[config.mk]
export PLATFORM = ihp-sg13g2
export DESIGN_NAME = numbers_arith_seq
export DESIGN_NICKNAME = d
export VERILOG_FILES = /design/src/rtl/numbers_arith_pkg.sv /design/src/rtl/numbers_arith_divider.sv /design/src/rtl/numbers_arith_seq.sv
export SDC_FILE = /design/constraint.sdc
export NUM_CORES = 1
export LEC_CHECK = 0
export ABC_CLOCK_PERIOD_IN_PS = 1600
export BUFFER_PORTS_ARGS = -buffer_cell sg13g2_buf_2
export CAP_MARGIN = 20
export CORE_MARGIN = 25
export CORE_UTILIZATION = 58
export DETAILED_ROUTE_END_ITERATION = 12
export GPL_TIMING_DRIVEN = 1
export PLACE_DENSITY = 0.83
export SLEW_MARGIN = 20
export SYNTH_ARGS = -nofsm -noshare
export SYNTH_HDL_FRONTEND = slang
export SYNTH_SLANG_ARGS = --single-unit
[constraint.sdc]
create_clock -name clk -period 1.6 [get_ports clk]
set_clock_uncertainty 0.1 [all_clocks]
set_input_delay 0.16 -clock clk [delete_from_list [all_inputs] [get_ports clk]]
set_output_delay 0.16 -clock clk [all_outputs]
set_load 0.02 [all_outputs]
[src/rtl/numbers_arith_pkg.sv]
// rtl/numbers_arith_pkg.sv - shared FSM state type and ovf bit positions for numbers_arith_seq
package numbers_arith_pkg;

    typedef enum logic [1:0] {
        IDLE = 2'd0,
        MUL  = 2'd1,
        DIV  = 2'd2,
        DONE = 2'd3
    } state_e;

    localparam int OVF_W    = 5;
    localparam int OVF_SUM  = 4;
    localparam int OVF_DIFF = 3;
    localparam int OVF_PROD = 2;
    localparam int OVF_QUOT = 1;
    localparam int OVF_REM  = 0;

endpackage

[src/rtl/numbers_arith_divider.sv]
// rtl/numbers_arith_divider.sv - restoring divider, one quotient bit per cycle, A_W cycles after start
module numbers_arith_divider #(
    parameter int A_W = 8,
    parameter int B_W = 5
) (
    input  logic           clk,
    input  logic           rst_n,
    input  logic           start,
    input  logic [A_W-1:0] dividend,
    input  logic [B_W-1:0] divisor,
    output logic [A_W-1:0] quot,
    output logic [B_W-1:0] rem,
    output logic           done
);

    localparam int CW = $clog2(A_W + 1);

    // q_q starts as the dividend and is shifted out MSB-first while quotient bits shift in
    logic [A_W-1:0] q_q;
    logic [B_W-1:0] r_q;
    logic [B_W-1:0] d_q;
    logic [CW-1:0]  cnt_q;
    logic           busy_q;
    logic           done_q;

    logic [B_W:0]   shifted;
    logic [B_W-1:0] trial;
    logic           fits;

    // One restoring step: bring down the next dividend bit and try to subtract the divisor
    always_comb begin
        shifted = {r_q, q_q[A_W-1]};
        trial   = shifted[B_W-1:0] - d_q;
        fits    = (shifted >= {1'b0, d_q});
    end

    // Iteration state; done stays high until the next start so the caller can sample it freely
    always_ff @(posedge clk or negedge rst_n) begin
        if (!rst_n) begin
            q_q    <= '0;
            r_q    <= '0;
            d_q    <= '0;
            cnt_q  <= '0;
            busy_q <= 1'b0;
            done_q <= 1'b0;
        end else if (start) begin
            q_q    <= dividend;
            r_q    <= '0;
            d_q    <= divisor;
            cnt_q  <= CW'(A_W);
            busy_q <= 1'b1;
            done_q <= 1'b0;
        end else if (busy_q) begin
            q_q   <= {q_q[A_W-2:0], fits};
            r_q   <= fits ? trial : shifted[B_W-1:0];
            cnt_q <= cnt_q - 1'b1;
            if (cnt_q == CW'(1)) begin
                busy_q <= 1'b0;
                done_q <= 1'b1;
            end
        end
    end

    assign quot = q_q;
    assign rem  = r_q;
    assign done = done_q;

endmodule

[src/rtl/numbers_arith_seq.sv]
// rtl/numbers_arith_seq.sv - sequential add/sub/mul/div unit, fixed latency; NUMBERS_ARITH_OVF_EN adds ovf output
module numbers_arith_seq
    import numbers_arith_pkg::*;
#(
    parameter int A_W = 8,
    parameter int B_W = 5,
    parameter int R_W = 5
) (
    input  logic           clk,
    input  logic           rst_n,
    input  logic           in_valid,
    output logic           in_ready,
    input  logic [A_W-1:0] a,
    input  logic [B_W-1:0] b,
    output logic           out_valid,
    input  logic           out_ready,
    output logic [R_W-1:0] sum_ab,
    output logic [R_W-1:0] diff_ab,
    output logic [R_W-1:0] prod_ab,
    output logic [R_W-1:0] quot_ab,
    output logic [R_W-1:0] rem_ab,
    output logic           div0
`ifdef NUMBERS_ARITH_OVF_EN
    ,
    output logic [OVF_W-1:0] ovf
`endif
);

    localparam int MW = A_W + B_W;
    localparam int XW = (MW > R_W) ? MW : R_W;
    localparam int CW = $clog2(B_W + 1);

    state_e         state_q, state_d;
    logic [A_W-1:0] a_q;
    logic [B_W-1:0] b_q;
    logic [MW-1:0]  acc_q;
    logic [CW-1:0]  cnt_q;
    logic [R_W-1:0] sum_q, diff_q, prod_q, quot_q, rem_q;
    logic           div0_q;

    logic           div_start;
    logic           div_done;
    logic [A_W-1:0] div_quot;
    logic [B_W-1:0] div_rem;

    // Next-state and handshake decode; the divider is kicked on the last multiply cycle
    always_comb begin
        state_d   = state_q;
        in_ready  = 1'b0;
        out_valid = 1'b0;
        div_start = 1'b0;
        unique case (state_q)
            IDLE: begin
                in_ready = 1'b1;
                if (in_valid) state_d = MUL;
            end
            MUL: begin
                if (cnt_q == CW'(B_W - 1)) begin
                    div_start = 1'b1;
                    state_d   = DIV;
                end
            end
            DIV: begin
                if (div_done) state_d = DONE;
            end
            DONE: begin
                out_valid = 1'b1;
                if (out_ready) state_d = IDLE;
            end
            default: state_d = IDLE;
        endcase
    end

    // State register
    always_ff @(posedge clk or negedge rst_n) begin
        if (!rst_n) state_q <= IDLE;
        else        state_q <= state_d;
    end

    // Operand capture and shift-add multiply, one multiplier bit per MUL cycle
    always_ff @(posedge clk or negedge rst_n) begin
        if (!rst_n) begin
            a_q   <= '0;
            b_q   <= '0;
            acc_q <= '0;
            cnt_q <= '0;
        end else if (state_q == IDLE && in_valid) begin
            a_q   <= a;
            b_q   <= b;
            acc_q <= '0;
            cnt_q <= '0;
        end else if (state_q == MUL) begin
            cnt_q <= cnt_q + 1'b1;
            if (b_q[cnt_q]) acc_q <= acc_q + (MW'(a_q) << cnt_q);
        end
    end

    numbers_arith_divider #(
        .A_W (A_W),
        .B_W (B_W)
    ) u_divider (
        .clk      (clk),
        .rst_n    (rst_n),
        .start    (div_start),
        .dividend (a_q),
        .divisor  (b_q),
        .quot     (div_quot),
        .rem      (div_rem),
        .done     (div_done)
    );

    // Result registers load once when the divide finishes and hold through DONE
    always_ff @(posedge clk or negedge rst_n) begin
        if (!rst_n) begin
            sum_q  <= '0;
            diff_q <= '0;
            prod_q <= '0;
            quot_q <= '0;
            rem_q  <= '0;
            div0_q <= 1'b0;
        end else if (state_q == DIV && div_done) begin
            sum_q  <= R_W'(XW'(a_q) + XW'(b_q));
            diff_q <= R_W'(XW'(a_q) - XW'(b_q));
            prod_q <= R_W'(XW'(acc_q));
            // A zero divisor still runs the full divide so latency stays fixed; its results are overridden
            quot_q <= (b_q == '0) ? '1 : R_W'(XW'(div_quot));
            rem_q  <= (b_q == '0) ? R_W'(XW'(a_q)) : R_W'(XW'(div_rem));
            div0_q <= (b_q == '0);
        end
    end

`ifdef NUMBERS_ARITH_OVF_EN
    logic [OVF_W-1:0] ovf_q;

    // Flag each result whose full-precision value does not fit in R_W unsigned bits
    always_ff @(posedge clk or negedge rst_n) begin
        if (!rst_n) begin
            ovf_q <= '0;
        end else if (state_q == DIV && div_done) begin
            ovf_q[OVF_SUM]  <= ((XW'(a_q) + XW'(b_q)) >> R_W) != '0;
            ovf_q[OVF_DIFF] <= (a_q < b_q) || (((XW'(a_q) - XW'(b_q)) >> R_W) != '0);
            ovf_q[OVF_PROD] <= (XW'(acc_q) >> R_W) != '0;
            ovf_q[OVF_QUOT] <= (XW'(div_quot) >> R_W) != '0;
            ovf_q[OVF_REM]  <= (b_q == '0) ? ((XW'(a_q) >> R_W) != '0)
                                           : ((XW'(div_rem) >> R_W) != '0);
        end
    end

    assign ovf = ovf_q;
`endif

    assign sum_ab  = sum_q;
    assign diff_ab = diff_q;
    assign prod_ab = prod_q;
    assign quot_ab = quot_q;
    assign rem_ab  = rem_q;
    assign div0    = div0_q;

endmodule

* Yosys cells after proc, flatten, opt, wreduce, memory -nomap -nowiden
Cells that the tools add are included.
** Cells by class
- Equal/unequal tests :: 9
- $lt $le $gt $ge :: 2
- Mux-type cells :: 31
- $add $sub $neg :: 6
- Shifts and indexed selects :: 1
- Reduce and logical (&&, ||, !) cells :: 11
** Operators by type and width (count)
- 13-bit 2-to-1 mux :: 3
- 5-bit 2-to-1 mux :: 5
- 8-bit 2-to-1 mux :: 2
- 13-bit adder :: 1
- 8-bit by 3-bit left shift with 13-bit output :: 1
- 1-bit 2-to-1 mux :: 11
- 5-bit subtractor :: 2
- 2-bit 2-to-1 mux :: 4
- 4-bit 2-to-1 mux :: 2
- 2-bit case mux with 4 select lines :: 1
- 2-bit nonzero test :: 4
- 6-bit by 5-bit greater-or-equal comparator with 1-bit output :: 1
- 3-bit 2-to-1 mux :: 2
- 2-bit inequality test (second input constant) :: 3
- 5-bit adder :: 1
- 5-bit zero test :: 1
- 2-bit == test (second input constant) :: 2
- 4-bit by 1-bit == test with 1-bit output (second input constant) :: 1
- 3-bit by 4-bit less-than comparator with 1-bit output (second input constant) :: 1
- 2-bit AND reduction :: 2
- 4-bit AND reduction :: 1
- 4-bit by 1-bit subtractor with 4-bit output (second input constant) :: 1
- 3-bit by 1-bit adder with 3-bit output (second input constant) :: 1
- 1-bit binary-select mux with 3-bit select :: 1
- 5 further kinds :: 6
** Storage, ports and cells
- Register bits after elaboration :: 81
- Output and inout bits :: 28
- Word-level logic and storage cells :: 77

* Longest topological paths before layout
Gate-level depths: netlist of the first run.
- Word-level depth :: 5
- Gate-level depth with buffers :: 9

* Cells and area by module
From an unflattened synthesis of the first run, not the netlist that was laid out.
** Unflattened totals
- Cells, all modules :: 425
- Area total of the unflattened synthesis :: 7130.4 sq um
** Modules (own cells, without submodules)
- numbers_arith_seq :: instances 1, cells an instance 271, area each 4740.9 sq um
- numbers_arith_divider :: instances 1, cells an instance 154, area each 2389.5 sq um

* Worst setup path before layout of the first run
Ideal clock, no wire load.
- Path kind :: reg-to-reg
- Start point :: register cnt_q[2]
- End point :: register acc_q[0]
- Path buffers :: 1
- Stages on the path, launching flop included :: 8
- Data arrival time :: 1.090 ns
- Setup slack :: 0.292 ns
- Required time :: 1.382 ns
- Period minus slack after synthesis :: 1.308 ns
- Cell sequence :: dfrbpq_1 inv_1 nor4_2 a22oi_1 buf_2 nor4_2 xor2_1 and2_1
** Between the ends
- Cells in the longest elaborated chain, start to end :: 5
** Ends and longest elaborated chain
- start: declaration :: line numbers_arith_seq.sv:37 : logic [CW-1:0] cnt_q;
- start signal: assignment :: line numbers_arith_seq.sv:93 : cnt_q <= cnt_q + 1'b1;
- 8-bit by 3-bit left shift with 13-bit output :: line numbers_arith_seq.sv:94 : if (b_q[cnt_q]) acc_q <= acc_q + (MW'(a_q) << cnt_q);
- 13-bit adder :: line numbers_arith_seq.sv:94
- 13-bit 2-to-1 mux :: line numbers_arith_seq.sv:94
- 13-bit 2-to-1 mux :: line numbers_arith_seq.sv:92 : end else if (state_q == MUL) begin
- 13-bit 2-to-1 mux :: line numbers_arith_seq.sv:87 : end else if (state_q == IDLE && in_valid) begin
- end signal: assignment :: line numbers_arith_seq.sv:94
- end: declaration :: line numbers_arith_seq.sv:36 : logic [MW-1:0] acc_q;
Parallel ways exist; a longest one is shown, timed or not. The select of a mux whose other input is x is not followed.
A chain may end at the register's enable or synchronous reset.

* Worst setup path after layout of the first run
- Start point :: register cnt_q[1]
- End point :: register acc_q[4]
Same word-level chain as after synthesis.

==> flow_summary_export.csv, run 1 <==
group,metric,value,unit
status,status,"finished, violations left",
status,violations,"max-fanout violations",
clock_network,cts_made_buffers,17,
sta,fmax,0.670,GHz
yosys,ys_warn_count,1,
layout,final_cell_mix,"dfrbpq_1 (71), buf_2 (50), buf_1 (49), o21ai_1 (45), nand2_1 (42)",
layout,fill_cells,521,
grt,antenna_found_initial,0,
grt,grt_max_degree,17,
die,die-area,25200,um^2
die,placementRows,28,
sta,final.min_clock_period,1490,ps
yosys,synth_seq_cells,72,
die,fp.dieW,159,um
yosys,netlist_instances,397,
die,core_area,11400,um^2
setup_path,critPathSlowestCell,"dfrbpq_1",
setup_path,max_stage_delay,260,ps
detailed_routing,post_drt_wl_per_cell,24.7,um
yosys,synth_cell_type_count,28,
pwr,sw_frac_of_total,0.303,
detailed_routing,vias_per_cell,6.18,
clock_network,insertion_delay,330,ps
detailed_routing,drt-initial-drc-count,246,
grt,metal2_usage,0.182,
placed_design,pre_cts_ws,115,ps
layout,fin_nets,521,
setup_path,crit_arrival,1610,ps
sta,drv_fanout,1,
grt,gr-usage-all-layers,0.0703,
layout,finalNonFillerCells,510,
die,fp.dieH,159,um
setup_path,r2r_start,"cnt_q[1]$_DFFE_PN0P_",
yosys,synth_area,6850,um^2
grt,grt_use_metal4,0,
clock_network,cts_tree,"done",
yosys,yosysSeqAreaShare,0.515,
clock_network,cts_max_path_buffers,2,
setup_path,crit_required,1720,ps
pwr,power.total,8.11,mW
sta,finalSetupViolations,0,
job,maxCapViolCount,0,
pwr,p_per_area,994,nW/um^2
detailed_routing,finalWirelength,12600,um
grt,top_usage_layer,"Metal2",
sta,finalCritPeriodShare,0.933,
sta,slew_headroom,0.883,
pwr,p_leak,263,nW
die,top_level_ports,45,
detailed_routing,vias,3150,
yosys,synth_compound_area_frac,0.128,
layout,fin_util,0.713,
layout,antenna_cells,0,
pwr,switchingPower,2.46,mW
grt,gr-total-overflow,0,
pwr,clock_power_share,0.157,
setup_path,crit_path_start_kind,"flop",
yosys,synth-xor-area-share,0.0508,
layout,final_common_cell,"dfrbpq_1",
die,start_util,0.600,
yosys,muxShareOfSynthArea,0.0908,
yosys,syn_area_per_cell,17.3,um^2
grt,grt_pass1_wl,20600,um
setup_path,crit_fanout,6,
setup_path,worstPathCellList,"buf_2, mux2_1, nand3_1, buf_1, a21oi_2, o21ai_1, mux2_1, nand3_1",
setup_path,crit_start,"cnt_q[1]$_DFFE_PN0P_",
detailed_routing,antenna_left,0,
yosys,synth-simple-area-share,0.170,
clock_network,root_buffer,"buf_4",
detailed_routing,drc_errors,0,
clock_network,clk_pin_slew,30,ps
pwr,peakVddDrop,12.2,mV
layout,multiInputGateArea,3020,um^2
worst_hold_path,worstHoldStart,"sum_ab[4]$_DFFE_PN0P_",
sta,post-route-worst-setup-slack,107,ps
sta,worst_slew_pin_slew,295,ps
yosys,synth_nets,414,
detailed_routing,drt_first_pass_iters,4,
layout,fin_area,8150,um^2
layout,area_delta_synth_final,19.0,%
grt,grt_pass1_vias,3225,
sta,finalSetupTns,0,ps
yosys,synth_comb_area_leader,"simple AND/OR/NAND/NOR gates",
sta,hold_slack,183,ps
clock_network,clock_sinks,72,
setup_path,endpoint_kind,"flop",
grt,use_metal3,0.108,
sta,drv_slew,0,
placed_design,portBuffers,44,
setup_path,critPathKind,"flop to flop",
clock_network,ctsHtreeMaxLevel,4,
placed_design,hpwl,9350,um
pwr,p_seq_frac,0.491,
pwr,cellInternalPower,5.65,mW
placed_design,placedInstanceArea,7430,um^2
placed_design,placed_cells_incl_taps,467,
placed_design,place_congestion,0.496,
worst_hold_path,hold_path_class,"flop to flop",
layout,final_layout_size_suffix_gt1_frac,0.141,
die,taps,0,
sta,hold_viol_final,0,
pwr,p_comb_frac,0.352,
layout,seqCellArea,3530,um^2
## registers in the layout, indices dropped and copies added, names as in the netlist, 2 cells and up
name and flops:
diff_ab 4, prod_ab 5, u_divider.quot 8, a_q 8
cnt_q 3, b_q 5, u_divider.cnt_q 4, u_divider.rem 5
acc_q 5, u_divider.d_q 5, quot_ab 5, sum_ab 5
rem_ab 5, state_q 2
## worst max-delay path, delay by kind of cell, from the launching register on
kind	cells	cell delay, ps
AOI/OAI and AO/OA	2	220
buffers and inverters	2	260
DFF	1	260
muxes	2	400
and+or+nand+nor	2	130
## cells in the mapped netlist (all sizes together)
master,number,area (um^2)
a21o,4,50.8
a21oi,38,345
a221oi,2,29.0
a22oi,4,43.4
and2,12,109
and3,1,12.7
buf,27,214
dfrbpq,72,3530
inv,18,98.0
mux2,28,508
mux4,3,114
nand2,42,305
nand2b,8,72.6
nand3,7,63.5
nand3b,2,25.4
nand4,2,21.8
nor2,14,102
nor2b,17,154
nor3,13,118
nor4,4,76.2
o21ai,45,408
or2,5,45.4
or3,5,63.5
xnor2,15,218
xor2,9,131
## worst paths after layout
| check | to | slack (ps) | cells after the start |
|---|---|---|---|
| max | acc_q[4]$_DFFE_PN0P_ | 110 | 8 |
| min | sum_ab[4]$_DFFE_PN0P_ | 180 | 2 |
| max reg2reg | acc_q[4]$_DFFE_PN0P_ | 110 | 8 |
| min reg2reg | sum_ab[4]$_DFFE_PN0P_ | 180 | 2 |
| max in group asynchronous | b_q[0]$_DFFE_PN0P_ | 620 | 4 |
| min in group asynchronous | u_divider.cnt_q[3]$_DFFE_PN0P_ | 320 | 2 |
## kinds of logic (layout without fill, tap and decap cells)
| family | count (synthesis) | count (layout) |
|---|---|---|
| AO/OA/AOI/OAI | 93 | 93 |
| XOR/XNOR | 24 | 24 |
| buffers and inverters | 45 | 158 |
| flip-flops | 72 | 72 |
| multiplexers | 31 | 31 |
| AND/OR/NAND/NOR | 132 | 132 |
## what timing repair did
action	in CTS	in global routing
resized for setup	0	3
setup endpoints to repair	0	1
setup buffers	0	2
hold buffers	16	0
hold endpoints to repair	20	0
## layout make-up
cell class	count	area share
flip-flops and latches	72	0.433
multi-input cells	280	0.370
repair buffers	115	0.131
clock buffers	17	0.0481
inverters	18	0.0120
clock inverters	8	0.00534
## metal layers
layer   wire length, um  vias up  part of all wire
Metal1                -     1630                 -
Metal2             6640     1428              0.53
Metal3             5490       92              0.44
Metal5                0        -                 0
Metal4              472        0             0.037
## power groups by stage
stage	sequential [mW]	clock, mW	combinational [mW]
floorplan	3.93	0	2.10
global placement	3.97	0	2.69
detailed placement	4.00	0	2.81
CTS	3.98	1.29	2.85
global route	4.07	1.37	3.18
finish	3.98	1.27	2.85
No activity file was read; power rests on OpenSTA's default activity.
==> run 2, diff against run 1 <==
ABC_AREA = 1   (was not set)
PLACE_DENSITY = 0.84   (was 0.83)
==> run 2 against run 1 <==
- the run still ends with max-fanout violations unresolved
- global-route usage is 0.39 points higher
- critical path depth is 1 lower
- non-clock buffer count fell by 21
- routed wire length grew 0.42%
- register-to-register slack gained 40 ps
- utilization rose by 1.1 points
- combinational power is 6% lower
- final cell count is 5.7% higher
==> flow_summary_export.csv, run 2 <==
group,metric,value,unit
placed_design,placed_cells_incl_taps,498,
die,core_area,10800,um^2
clock_network,clock_sinks,72,
grt,gr-usage-all-layers,0.0742,
detailed_routing,vias_per_cell,5.91,
die,die-area,24500,um^2
yosys,syn_area_per_cell,15.3,um^2
yosys,synth_compound_area_frac,0.136,
yosys,netlist_instances,431,
setup_path,crit_top_cell,"buf_1",
layout,final_cell_mix,"nand2_1 (81), dfrbpq_1 (72), inv_1 (63), buf_2 (49), o21ai_1 (40)",
yosys,synth-simple-area-share,0.212,
setup_path,crit_arrival,1560,ps
setup_path,max_stage_delay,220,ps
job,maxCapViolCount,0,
yosys,yosysTopAreaCell,"dfrbpq_1",
detailed_routing,drc_errors,0,
yosys,ys_warn_count,1,
yosys,synthTopCellsByArea,"dfrbpq_1 (54%), nand2_1 (8.9%), o21ai_1 (5.5%), a21oi_1 (5.1%), inv_1 (4.5%)",
die,fp.dieH,157,um
sta,hold_viol_final,0,
placed_design,pre_cts_ws,183,ps
detailed_routing,post_drt_wl_per_cell,23.5,um
clock_network,ctsHtreeMaxLevel,4,
sta,final.min_clock_period,1460,ps
sta,finalCritPeriodShare,0.910,
yosys,synth_commonest_cells,"nand2_1 (81), dfrbpq_1 (72), inv_1 (55)",
layout,finalNonFillerCells,539,
yosys,yosysSeqAreaShare,0.536,
yosys,netlist.area_leader.share,0.536,
grt,grt_pass1_wl,20400,um
sta,worst_slew_pin_slew,236,ps
die,fp.dieW,157,um
layout,fin_nets,550,
detailed_routing,drt_first_pass_iters,4,
clock_network,cts_tree,"done",
detailed_routing,finalWirelength,12700,um
yosys,synth_cell_type_count,25,
yosys,synth_nets,448,
sta,fmax,0.687,GHz
clock_network,root_buffer,"buf_4",
grt,gr-total-overflow,0,
sta,finalSetupViolations,0,
yosys,synth_most_common_cell,"nand2_1",
worst_hold_path,hold_path_class,"flop to flop",
layout,final_common_cell,"nand2_1",
layout,final_layout_size_suffix_gt1_frac,0.156,
sta,post-route-worst-setup-slack,144,ps
grt,grt_max_degree,17,
die,taps,0,
placed_design,portBuffers,44,
sta,slew_headroom,0.906,
clock_network,cts_max_path_buffers,2,
yosys,synth_comb_area_leader,"simple AND/OR/NAND/NOR gates",
detailed_routing,vias,3185,
yosys,muxShareOfSynthArea,0.0165,
pwr,p_per_area,1010,nW/um^2
sta,drv_slew,0,
placed_design,place_congestion,0.494,
setup_path,worstPathCellList,"nor2b_1, nand2_1, buf_1, buf_1, buf_1, a21oi_1, a22oi_1",
clock_network,clk_pin_slew,30,ps
sta,rsz0062_at_grt,"no",
setup_path,crit_required,1700,ps
clock_network,insertion_delay,330,ps
die,start_util,0.608,
setup_path,reg2regPathDepth,7,
die,top_level_ports,45,
grt,antenna_found_initial,0,
grt,grt_pass1_vias,3227,
setup_path,crit_path_start_kind,"flop",
yosys,synth_area,6580,um^2
placed_design,hpwl,9700,um
status,violations,"max-fanout violations",
setup_path,critPathSlowestCell,"dfrbpq_1",
layout,antenna_cells,0,
setup_path,crit_fanout,8,
detailed_routing,antenna_left,0,
setup_path,critPathKind,"flop to flop",
clock_network,cts_made_buffers,17,
yosys,synth_seq_cells,72,
status,status,"finished, violations left",
yosys,synth-main-ff-cell,"dfrbpq_1",
layout,area_delta_synth_final,19.2,%
pwr,p_leak,242,nW
setup_path,endpoint_kind,"flop",
die,placementRows,27,
yosys,synth-xor-area-share,0.0375,
worst_hold_path,worst_hold_path.num_cells,2,
sta,drv_fanout,1,
sta,finalSetupTns,0,ps
detailed_routing,drt-initial-drc-count,171,
pwr,peakVddDrop,12.8,mV
run 2: changes by cell type after synthesis, sizes merged, moves of 12 or more:
cell and delta:
and2 -12, buf -16, inv +40, mux2 -22
nand2 +47, nand3 +18, nor2 +25, nor2b -13
run 2: logic make-up after synthesis:
logic type,count (synthesis)
muxes,6
and+or+nand+nor,173
AOI/OAI and AO/OA,94
DFF,72
buffers and inverters,69
xor gates and xnor gates,17
run 2: metrics by stage:
stage                util  cell area (um^2)  power (mW)  hold WS [ps]
floorplan               -              6580        5.80           157
global placement    0.660              7150        6.54           179
detailed placement  0.660              7150        6.65           185
CTS                 0.725              7850        7.95           195
global route        0.725              7850        8.42           203
finish              0.725              7850        7.92           191
run 2: cell type report:
| type | count | area [um^2] |
|---|---|---|
| Multi-Input combinational cell | 290 | 2650 |
| Clock inverter | 8 | 43.5 |
| Inverter | 58 | 321 |
| Timing Repair Buffer | 94 | 916 |
| Fill cell | 481 | 2980 |
| Sequential cell | 72 | 3530 |
| Clock buffer | 17 | 392 |
run 2: worst max-delay path: cells and delay by family (launching register included):
kind | cells | cell delay [ps]
and+or+nand+nor | 2 | 290
buffers and inverters | 3 | 530
AOI/OAI and AO/OA | 2 | 190
DFF | 1 | 220
run 2: path summary, 6_finish.rpt:
path | startpoint | endpoint | slack (ps)
setup reg to reg | state_q[1]$_DFFE_PN0P_ | rem_ab[4]$_DFFE_PN0P_ | 140
hold / removal | div0$_DFFE_PN0P_ | div0$_DFFE_PN0P_ | 190
max in group asynchronous | rst_n | u_divider.rem[1]$_DFFE_PN0P_ | 580
setup / recovery | state_q[1]$_DFFE_PN0P_ | rem_ab[4]$_DFFE_PN0P_ | 140
min in group asynchronous | rst_n | acc_q[2]$_DFFE_PN0P_ | 350
hold reg to reg | div0$_DFFE_PN0P_ | div0$_DFFE_PN0P_ | 190
run 2: routing by layer:
layer | wire, um | track usage | vias to the layer above
Metal3 | 5060 | 0.108 | 93
Metal5 | 34 | 0 | -
Metal2 | 6920 | 0.197 | 1408
Metal1 | - | - | 1678
Metal4 | 643 | 0.00321 | 6
run 2: report_power, final:
part | internal (mW) | switching, mW
combinational | 1.09 | 1.60
sequential | 3.55 | 0.429
clock | 0.767 | 0.481
run 2: repair_timing:
item / 4_1_cts / 5_1_grt
hold buffers: 16 / 0
setup buffers: 0 / 0
hold endpoints to repair: 18 / 0
gates resized for setup: 0 / 0
==> run 3, diff against run 2 <==
MAX_ROUTING_LAYER = Metal4   (was not set)
==> run 3 against run 2 <==
- utilization did not move
- critical endpoint unchanged
- register-to-register slack is essentially flat
- largest cell class unchanged
- die area unchanged
- largest power group unchanged
- sequential cell count unchanged
- clock power about the same
- final cell count did not move
- the run still ends with max-fanout violations unresolved
- hold slack barely moved
==> flow_summary_export.csv, run 3 (synthesis gave the netlist of run 2 again) <==
group,metric,value,unit
clock_network,cts_made_buffers,17,
setup_path,endpoint_kind,"flop",
grt,grt_pass1_vias,3240,
detailed_routing,drt-initial-drc-count,199,
clock_network,ctsHtreeMaxLevel,4,
detailed_routing,drt_first_pass_iters,4,
placed_design,portBuffers,44,
sta,finalCritPeriodShare,0.912,
layout,final_layout_size_suffix_gt1_frac,0.156,
setup_path,crit_required,1710,ps
clock_network,cts_hold_buf,16,
sta,final.min_clock_period,1460,ps
grt,grt_pass1_wl,20400,um
clock_network,cts_tree,"done",
sta,fmax,0.685,GHz
setup_path,crit_path_start_kind,"flop",
setup_path,crit_arrival,1570,ps
sta,drv_fanout,1,
detailed_routing,vias_per_cell,6.01,
worst_hold_path,hold_path_class,"flop to flop",
detailed_routing,drc_errors,0,
layout,area_delta_synth_final,19.2,%
clock_network,cts_setup_buffers,0,
die,placementRows,27,
layout,final_cell_mix,"nand2_1 (81), dfrbpq_1 (72), inv_1 (63), buf_2 (49), o21ai_1 (40)",
die,fp.dieH,157,um
clock_network,ctsResizeCount,0,
die,top_level_ports,45,
sta,hold_viol_final,0,
placed_design,placedInstanceArea,7150,um^2
sta,finalSetupTns,0,ps
die,die-area,24500,um^2
detailed_routing,metal2Wirelength,6920,um
clock_network,root_buffer,"buf_4",
sta,rsz0062_at_grt,"no",
layout,final_common_cell,"nand2_1",
detailed_routing,post_drt_wl_per_cell,23.5,um
die,core_area,10800,um^2
pwr,power.total,7.93,mW
pwr,peakVddDrop,12.9,mV
die,start_util,0.608,
clock_network,clk_pin_slew,30,ps
setup_path,crit_fanout,8,
clock_network,cts_max_path_buffers,2,
sta,drv_slew,0,
die,taps,0,
detailed_routing,wl_metal3,5100,um
sta,slew_headroom,0.906,
layout,fin_nets,550,
placed_design,place_congestion,0.612,
status,status,"finished, violations left",
detailed_routing,top_layer,"Metal4",
clock_network,clock_sinks,72,
pwr,p_per_area,1010,nW/um^2
sta,hold_slack,191,ps
status,violations,"max-fanout violations",
sta,finalSetupViolations,0,
layout,fin_area,7850,um^2
detailed_routing,wl_metal4,652,um
grt,gr-usage-all-layers,0.104,
die,fp.dieW,157,um
grt,grt_max_degree,17,
pwr,p_leak,242,nW
detailed_routing,vias,3237,
setup_path,critPathKind,"flop to flop",
grt,gr-total-overflow,0,
placed_design,hpwl,9700,um
job,maxCapViolCount,0,
detailed_routing,finalWirelength,12700,um
grt,antenna_found_initial,0,
layout,antenna_cells,0,
detailed_routing,antenna_left,0,
sta,worst_slew_pin_slew,236,ps
clock_network,insertion_delay,340,ps
-- run 3: cell counts in the layout (fill, tap and decap cells not counted) --
No cell type changed its count.
-- run 3: critical path: stages, from the launching register on --
cell      delay (ps)
dfrbpq_1         210
nor2b_1          190
nand2_1          110
buf_1            170
buf_1            170
buf_1            190
a21oi_1          110
a22oi_1           70
-- run 3: stage by stage --
stage	std cells	util	setup WS (ps)
final	539	0.725	140
after global routing	539	0.725	32.1
after CTS	539	0.725	153
after detailed placement	498	0.660	183
after global placement	498	0.660	177
after floorplan	431	-	407
-- run 3: path summary, 6_finish.rpt --
path                                                 to  slack [ps]  cells past startpoint              startpoint
max reg2reg                       rem_ab[4]$_DFFE_PN0P_         140                      7  state_q[1]$_DFFE_PN0P_
max                               rem_ab[4]$_DFFE_PN0P_         140                      7  state_q[1]$_DFFE_PN0P_
min reg2reg                            div0$_DFFE_PN0P_         190                      2        div0$_DFFE_PN0P_
max in group asynchronous  u_divider.rem[1]$_DFFE_PN0P_         570                      4                   rst_n
min in group asynchronous          acc_q[2]$_DFFE_PN0P_         350                      2                   rst_n
min                                    div0$_DFFE_PN0P_         190                      2        div0$_DFFE_PN0P_
-- run 3: area by class of cell --
cell class | instances | area (um^2)
multi-input cells | 290 | 2650
fillers | 481 | 2980
repair buffers | 94 | 916
flip-flops and latches | 72 | 3530
clock buffers | 17 | 392
clock inverters | 8 | 43.5
inverters | 58 | 321
-- run 3: power breakdown --
part	internal [mW]	total, mW	switching [mW]
sequential	3.55	3.98	0.432
clock	0.768	1.26	0.488
combinational	1.09	2.69	1.61
-- run 3: metal layers --
layer	vias up	GRT usage
Metal5	-	-
Metal4	0	0.00321
Metal3	98	0.106
Metal2	1462	0.200
Metal1	1677	-
